`config.mk`:
```
export PLATFORM = ihp-sg13g2
export DESIGN_NAME = alu_share_arb
export DESIGN_NICKNAME = d
export VERILOG_FILES = /design/src/rtl/alu_share_arb.sv
export SDC_FILE = /design/constraint.sdc
export NUM_CORES = 1
export LEC_CHECK = 0
export ABC_AREA = 1
export BUFFER_PORTS_ARGS = -buffer_cell sg13g2_buf_2
export CAP_MARGIN = 20
export CORE_MARGIN = 22
export CORE_UTILIZATION = 52
export DETAILED_ROUTE_END_ITERATION = 12
export GPL_TIMING_DRIVEN = 0
export PLACE_DENSITY_LB_ADDON = 0.3
export SETUP_SLACK_MARGIN = 0.3
export SLEW_MARGIN = 20
export SYNTH_ARGS = -nofsm -noshare
export SYNTH_HDL_FRONTEND = slang
export SYNTH_SLANG_ARGS = --single-unit
```
`constraint.sdc`:
```
create_clock -name CLK -period 3.3 [get_ports CLK]
set_input_delay 0.99 -clock CLK [delete_from_list [all_inputs] [get_ports CLK]]
set_output_delay 0.99 -clock CLK [all_outputs]
set_load 0.02 [all_outputs]
```
`src/rtl/alu_share_arb.sv`:
```
// Round-robin arbiter sharing one combinational ALU between two requesters.
// Optional macro ALU_ARB_BYPASS_EN: back-to-back grants from HOLD for 1 op/cycle.
`timescale 1ns/1ps
module alu_share_arb #(
  parameter int unsigned      OP_W   = 5,
  parameter int unsigned      D_W    = 8,
  parameter logic [OP_W-1:0]  OP_BLT = 5'd5,
  parameter logic [OP_W-1:0]  OP_BEQ = 5'd6
) (
  input  logic              CLK,
  input  logic              Reset,
  input  logic [1:0]        req_valid,
  output logic [1:0]        req_ready,
  input  logic [2*OP_W-1:0] req_op,
  input  logic [2*D_W-1:0]  req_a,
  input  logic [2*D_W-1:0]  req_b,
  output logic [1:0]        rsp_valid,
  input  logic [1:0]        rsp_ready,
  output logic [D_W-1:0]    rsp_data,
  output logic [1:0]        flag_eq,
  output logic [1:0]        flag_lt,
  output logic [OP_W-1:0]   alu_op,
  output logic [D_W-1:0]    alu_a,
  output logic [D_W-1:0]    alu_b,
  input  logic [D_W-1:0]    alu_out,
  input  logic              alu_eq,
  input  logic              alu_lt
);

  localparam logic [0:0] S_IDLE = 1'b0;
  localparam logic [0:0] S_HOLD = 1'b1;

  logic [0:0]      r_state;
  logic            r_rr_last;
  logic            r_owner;
  logic [1:0]      r_rsp_valid;
  logic [D_W-1:0]  r_rsp_data;
  logic [OP_W-1:0] r_op;
  logic [D_W-1:0]  r_a;
  logic [D_W-1:0]  r_b;
  logic [1:0]      r_flag_eq;
  logic [1:0]      r_flag_lt;

  logic            w_win;
  logic [1:0]      w_win_vec;
  logic            w_can_arb;
  logic            w_grant;
  logic [OP_W-1:0] w_win_op;
  logic [D_W-1:0]  w_win_a;
  logic [D_W-1:0]  w_win_b;

  always_comb begin
    // On a tie the requester that did not win last time goes next
    w_win     = (req_valid == 2'b11) ? ~r_rr_last : req_valid[1];
    w_win_vec = {w_win, ~w_win};
    w_win_op  = w_win ? req_op[2*OP_W-1:OP_W] : req_op[OP_W-1:0];
    w_win_a   = w_win ? req_a[2*D_W-1:D_W]    : req_a[D_W-1:0];
    w_win_b   = w_win ? req_b[2*D_W-1:D_W]    : req_b[D_W-1:0];
`ifdef ALU_ARB_BYPASS_EN
    w_can_arb = (r_state == S_IDLE) || rsp_ready[r_owner];
`else
    w_can_arb = (r_state == S_IDLE);
`endif
    w_grant   = w_can_arb && (|req_valid);
  end

  always_comb begin
    req_ready = '0;
    alu_op    = '0;
    alu_a     = '0;
    alu_b     = '0;
    if (w_grant) begin
      req_ready = w_win_vec;
      alu_op    = w_win_op;
      alu_a     = w_win_a;
      alu_b     = w_win_b;
    end else if (r_state == S_HOLD) begin
      alu_op = r_op;
      alu_a  = r_a;
      alu_b  = r_b;
    end
  end

  always_ff @(posedge CLK or negedge Reset) begin
    if (!Reset) begin
      r_state     <= S_IDLE;
      r_rr_last   <= 1'b1;
      r_owner     <= 1'b0;
      r_rsp_valid <= '0;
      r_rsp_data  <= '0;
      r_op        <= '0;
      r_a         <= '0;
      r_b         <= '0;
      r_flag_eq   <= '0;
      r_flag_lt   <= '0;
    end else if (w_grant) begin
      r_state     <= S_HOLD;
      r_owner     <= w_win;
      r_rr_last   <= w_win;
      r_rsp_valid <= w_win_vec;
      r_rsp_data  <= alu_out;
      r_op        <= w_win_op;
      r_a         <= w_win_a;
      r_b         <= w_win_b;
      // The ALU drives EQ/LT meaningfully only for its compare ops
      if (w_win_op == OP_BLT) r_flag_lt[w_win] <= alu_lt;
      if (w_win_op == OP_BEQ) r_flag_eq[w_win] <= alu_eq;
    end else if ((r_state == S_HOLD) && rsp_ready[r_owner]) begin
      r_rsp_valid <= '0;
      r_state     <= S_IDLE;
    end
  end

  assign rsp_valid = r_rsp_valid;
  assign rsp_data  = r_rsp_data;
  assign flag_eq   = r_flag_eq;
  assign flag_lt   = r_flag_lt;

endmodule

```
==> results.tsv, run 1 <==
metric	value	unit
crit-path max cell delay	90	ps
DR iter-0 viols	156	
Critical Path Most Common Cell	buf_1	
Area after DPL	4360	µm²
routability cong.	0.601	
Slew HR	0.904	
top cells by area, synth	dfrbpq_1 55%, o21ai_1 13%, a22oi_1 5.1%, inv_1 5.0%, mux2_1 4.3%	
Yosys cell types	20	
sequential-to-total area share from yosys stat	0.550	
Worst setup EP type	flop	
Worst Path Required	3390	ps
Nets	436	
PortBufs	94	
result of the run	finished, final reports clean	
Initial Util	0.532	
fin area	5190	µm²
final-layout fill cell count	232	
Worst VDD drop	2.14	mV
DRC Markers	0	
highest clock rate	320	MHz
detailed-router iteration count before antenna repair	4	
clock power share	0.096	
CTS root buffer	buf_4	
Via Count	2126	
Final ANT Viol Nets	0	
vias in the first global route	2071	
total track usage	0.0843	
Yosys reg bits	38	
Seq pwr share	0.451	
cell leakage power	125	nW
Metal4 wire len	443	µm
Core Util, Final	0.815	
CTS clk-pin slew, worst paths	50	ps
switching part of the total	0.323	
total grt overflow	0	
drt wl/cell	26.9	µm
Cell Area, Synth	3390	µm²
# hold bufs at CTS	0	
Max Clock Skew	5.32	ps
Tapcell Cnt	0	
Metal2 Wirelength	5430	µm
total CTS buffers	9	
routed vias/inst	5.62	
n_diodes	0	
Tmin final	3130	ps
DIE WIDTH	125	µm
pin count of the biggest net entering global routing	9	
placed cells	311	
Max Cap Viol	0	
worst slew pin tran	241	ps
instance count of the mapped netlist	200	
post-synth top area share	0.550	
count leader, synth	o21ai_1	
initial antenna violation count	0	
RSZ-0062 raised after global routing	yes	
share of cells above drive strength 1	0.376	
Layout area overhead	53.1	%
IO Pins	95	
Comb power frac	0.453	
Final Cycle Share	0.948	
CTS tree	done	
max-fanout violation count	0	
Worst setup SP type	primary input	
clock buffer depth	2	
Core Area	6360	µm²
Clock Latency Late Sink	220	ps
cell taking the most area after synthesis	dfrbpq_1	
most instantiated cells after synthesis	48 x o21ai_1, 38 x dfrbpq_1, 31 x inv_1	
Critical Path AT	3220	ps
syn_nets	258	
Min-Delay Path Class	flop to flop	
DR WL Metal3	4280	µm
total internal power	0.00147	W
Crit path max-delay family	buffers and inverters	
Layout Cells excl Fill	378	
die height	125	µm
synthesis warning total	1	
first-pass GRT wire length	14100	µm
syn_area_per_cell	16.9	µm²
max-slew violations	0	
Critical Path Fanout Max	3	
worst hold slack	291	ps
H-tree depth	3	
Synth Flop Type	dfrbpq_1	
WL final	10200	µm
Slowest-stage cell, CP	buf_8	
FP Rows	21	
Setup CP Type	primary input to flop	
Hold Violations, Final	0	
total clock sinks	38	
Buf+Inv Stages, Crit Path	28	
die area	15600	µm²
HPWL Detailed	7030	µm
final-report setup violation count	0	
pwr dens	418	nW/µm²
sw power	0.000700	W
[power by group through the flow]
stage               Clock [W]  Combinational (W)  Sequential (W)
global route         0.000228            0.00106        0.000990
detailed placement          0           0.000795        0.000983
CTS                  0.000206           0.000880        0.000977
finish               0.000208           0.000980        0.000977
floorplan                   0           0.000433         0.00102
global placement            0           0.000754        0.000978
[placed cells by master, fill, tap and decap left out, drive strengths merged]
master	count
nor2	4
a21oi	1
mux2	8
buf	185
nand4	4
nand2b	5
inv	35
o21ai	48
nand3	11
nand2	19
nor2b	3
dfrbpq	38
a21o	1
a22oi	16
[metrics by stage]
stage	TNS [ps]	setup WS, ps	total power, W
final	0	171	0.00217
after global routing	0	74.2	0.00228
after CTS	0	303	0.00206
after detailed placement	-713	-128	0.00178
after global placement	0	363	0.00173
after floorplan	0	633	0.00145
[registers in the layout, summed over array words and instances, names as in the netlist, 2 cells and up]
register,flops
r_a,8
r_b,8
rsp_data,8
r_op,5
flag_eq,2
flag_lt,2
rsp_valid,2
[worst register-to-register path, delay by kind of cell (launching register included)]
kind / cells / stage delay (ps)
buffers and inverters: 28 / 1910
AO/OA/AOI/OAI: 2 / 130
flip-flops: 1 / 200
AND/OR/NAND/NOR: 3 / 180
[repair_timing]
| item | in CTS | in global routing |
|---|---|---|
| endpoints found under the setup margin | 19 | 17 |
| setup buffers | 33 | 23 |
| pin swaps | 6 | 12 |
| resized for setup | 20 | 24 |
[per-layer routing]
| metal | global-route usage | part of all wire |
|---|---|---|
| Metal5 | 0 | 0.00089 |
| Metal4 | 0 | 0.044 |
| Metal3 | 0.126 | 0.42 |
| Metal2 | 0.224 | 0.53 |
[cells by family (layout without fill, tap and decap cells)]
kind of cell | Yosys count | count (layout) | synth area share
compound gates | 66 | 66 | 0.188
simple gates | 46 | 46 | 0.126
buf+inv | 42 | 220 | 0.0937
flops | 38 | 38 | 0.550
mux | 8 | 8 | 0.0429
[cell type report]
type                       instances  area, µm²  share of cell area
multi-input combinational        120       1210               0.233
timing repair buffer             167       1650               0.317
buffer                             9        131              0.0252
clock inverter                     2       10.9             0.00210
sequential                        38       1860               0.359
inverter                          33        198              0.0381
clock buffer                       9        131              0.0252
[final timing paths]
check / to / depth (start not counted) / slack, ps / from
min reg2reg: flag_lt[0]$_DFFE_PN0P_ / 2 / 290 / flag_lt[0]$_DFFE_PN0P_
max in group asynchronous: r_op[3]$_DFFE_PN0P_ / 4 / 1600 / Reset
max: r_b[7]$_DFFE_PN0P_ / 33 / 170 / req_valid[0]
min in group asynchronous: r_b[6]$_DFFE_PN0P_ / 2 / 1130 / Reset
min: flag_lt[0]$_DFFE_PN0P_ / 2 / 290 / flag_lt[0]$_DFFE_PN0P_
max reg2reg: r_b[7]$_DFFE_PN0P_ / 33 / 760 / r_rr_last$_DFFE_PN1P_
Note: power is estimated with default switching activity, not from simulation.
==> inputs of run 2 (changes only) <==
- ABC_AREA: 1 -> not set
- CORE_UTILIZATION: 52 -> 40
- SLEW_MARGIN: 20 -> not set
==> results.tsv, run 2 <==
metric	value	unit	change
result of the run	finished, final reports clean		
Max Cap Viol	0		unchanged
CTS root buffer	buf_4		
clock power share	0.101		+0.005
PortBufs	94		unchanged
Comb power frac	0.413		-0.040
die area	18700	µm²	+21%
HPWL Detailed	7440	µm	+5.8%
Critical Path Most Common Cell	buf_8		
Worst Path Required	2310	ps	-1080 ps
routability cong.	0.561		-6.7%
highest clock rate	340	MHz	+6.5%
Critical Path AT	1950	ps	-1270 ps
Levels on crit path	12		-64%
RSZ-0062 raised after global routing	no		
Synth Flop Type	dfrbpq_1		
DRC Markers	0		unchanged
total clock sinks	38		unchanged
initial antenna violation count	0		unchanged
Hold Violations, Final	0		unchanged
Slowest-stage cell, CP	buf_4		
Core Util, Final	0.561		-0.254
Max Clock Skew	3.52	ps	-1.80 ps
detailed-router iteration count before antenna repair	4		unchanged
final-report setup violation count	0		unchanged
syn_area_per_cell	17.0	µm²	+0.42%
Yosys reg bits	38		unchanged
WL final	9320	µm	-8.3%
Cell Area, Synth	3450	µm²	+1.9%
vias in the first global route	2053		-0.87%
worst reg2reg path depth	6		-82%
crit path cell chain	buf_4 -> inv_2 -> o21ai_1 -> buf_4 -> and2_1 -> buf_8 -> buf_8 -> buf_8 -> buf_8 -> nand2_2 -> nand2_1 -> buf_2		
FF-to-FF Start	r_rr_last$_DFFE_PN1P_		
Hold Crit Start	rsp_valid[0]$_DFFE_PN0P_		
R2R Setup Slk	1990	ps	+1230 ps
syn_nets	261		+1.2%
DR iter-0 viols	73		-53%
switching part of the total	0.315		-0.00854
routed vias/inst	5.62		about the same
fin area	4710	µm²	-9.1%
max layer used	Metal4		
share of cells above drive strength 1	0.366		-0.0101
H-tree depth	3		unchanged
clock buffer depth	2		unchanged
total internal power	0.00139	W	-5.1%
total grt overflow	0		unchanged
sw power	0.000638	W	-8.8%
count leader, synth	nand2_1		
crit-path max cell delay	120	ps	+30 ps
Critical Path Fanout Max	8		+5
synthesis warning total	1		unchanged
drt wl/cell	28.2	µm	+4.7%
max-slew violations	0		unchanged
top cells by area, synth	dfrbpq_1 54%, nand2_1 12%, a22oi_1 10%, mux2_1 9.5%, o21ai_1 3.7%		
n_diodes	0		unchanged
Area after DPL	4430	µm²	+1.5%
Final Cycle Share	0.891		-0.0577
commonest non-fill, non-tap cell in the layout	buf_2		
RR Endpoint	flag_lt[0]$_DFFE_PN0P_		
instance count of the mapped netlist	203		+1.5%
Hold Path End	rsp_valid[0]$_DFFE_PN0P_		
Layout area overhead	36.5	%	
Buf+Inv Stages, Crit Path	8		-71%
Tapcell Cnt	0		unchanged
Worst VDD drop	3.29	mV	+54%
worst slew pin tran	244	ps	+2.63 ps
total track usage	0.0681		-0.0163
Crit path max-delay family	buffers and inverters		
CTS clk-pin slew, worst paths	40	ps	about the same
most frequent cells in the layout	96 x buf_2, 48 x nand2_1, 38 x dfrbpq_1		
cell taking the most area after synthesis	dfrbpq_1		
sequential-to-total area share from yosys stat	0.539		-0.0103
IO Pins	95		unchanged
first-pass GRT wire length	14000	µm	-0.61%
total CTS buffers	9		unchanged
Metal2 Wirelength	4720	µm	-13%
Nets	389		-11%
Core Area	8400	µm²	+32%
die height	137	µm	+9.8%
Min-Delay Path Class	flop to flop		
most instantiated cells after synthesis	55 x nand2_1, 38 x dfrbpq_1, 32 x a22oi_1		
DR WL Metal3	4520	µm	+5.5%
Clock Latency Late Sink	220	ps	about the same
cell leakage power	257	nW	+100%
pin count of the biggest net entering global routing	9		unchanged
DIE WIDTH	137	µm	+9.8%
Via Count	1861		-12%
Final ANT Viol Nets	0		unchanged
Worst setup SP type	primary input		
worst hold stages	2		unchanged
Setup CP Type	primary input to output port		
Seq pwr share	0.486		+0.035
Initial Util	0.411		-0.122
Tmin final	2940	ps	-190 ps
setup TNS	0	ps	unchanged
max-fanout violation count	0		unchanged
Yosys cell types	20		unchanged
pwr dens	430	nW/µm²	+3.1%
Worst setup EP type	output port		
CTS tree	done		
post-synth top area share	0.539		-0.0103
Slew HR	0.903		-0.00105
FP Rows	24		+14%
Metal4 wire len	91	µm	-79%
## run 2: changes by cell type in the layout (fill, tap and decap cells not counted), sizes merged, moves of 3 or more
cell,change
nand4,-4
and2,+4
nand2,+36
o21ai,-34
nor3,+3
inv,-22
nand3,-7
a22oi,+16
mux2,+10
nand2b,-4
buf,-47
## run 2: worst max path at each step
stage	start	to	slack, ps
after floorplan	req_valid[0]	alu_a[0]	560
after global placement	req_valid[1]	alu_b[1]	300
after detailed placement	req_valid[1]	alu_b[5]	-60
after CTS	req_valid[0]	alu_b[5]	290
after global routing	req_valid[0]	alu_b[1]	310
final	req_valid[0]	alu_b[1]	360
## run 2: worst reg2reg max path, delay by kind of cell (launching register included)
family	cells	stage delay, ps
flops	1	210
compound gates	1	110
simple gates	1	160
buf+inv	2	300
mux	2	420
## run 2: metrics by stage
stage	total power, W	worst slack (ps)	hold WS [ps]	std cells
after floorplan	0.00146	560	280	203
after global placement	0.00175	301	286	297
after detailed placement	0.00180	-62.1	299	314
after CTS	0.00203	292	311	331
after global routing	0.00215	307	321	331
final	0.00203	361	305	331
## run 2: logic make-up after synthesis
logic type,synth area share
AND/OR/NAND/NOR,0.165
AO/OA/AOI/OAI,0.155
flip-flops,0.539
buffers and inverters,0.0463
multiplexers,0.0946
## run 2: power groups by stage
stage | registers [W] | clock network [W] | logic (W)
6_report | 0.000985 | 0.000206 | 0.000837
5_1_grt | 0.00100 | 0.000228 | 0.000919
4_1_cts | 0.000986 | 0.000209 | 0.000835
3_5_place_dp | 0.000990 | 0 | 0.000809
3_3_place_gp | 0.000985 | 0 | 0.000766
2_1_floorplan | 0.00102 | 0 | 0.000438
## run 2: routing by layer
metal	track usage	vias up
Metal3	0.117	17
Metal2	0.160	846
Metal5	0	-
Metal4	0	0
Metal1	-	998
## run 2: area by class of cell
class | count | area (µm²)
Clock buffer | 9 | 131
Fill cell | 490 | 3690
Inverter | 11 | 61.7
Sequential cell | 38 | 1860
Multi-Input combinational cell | 142 | 1460
Timing Repair Buffer | 117 | 1060
Clock inverter | 2 | 10.9
Buffer | 12 | 129
## run 2: repair_timing
action / CTS / global route
cloned: 0 / 0
gates resized for setup: 7 / 13
hold buffers: 0 / 0
pin swaps: 2 / 1
setup buffers: 6 / 0
setup endpoints to repair: 16 / 10
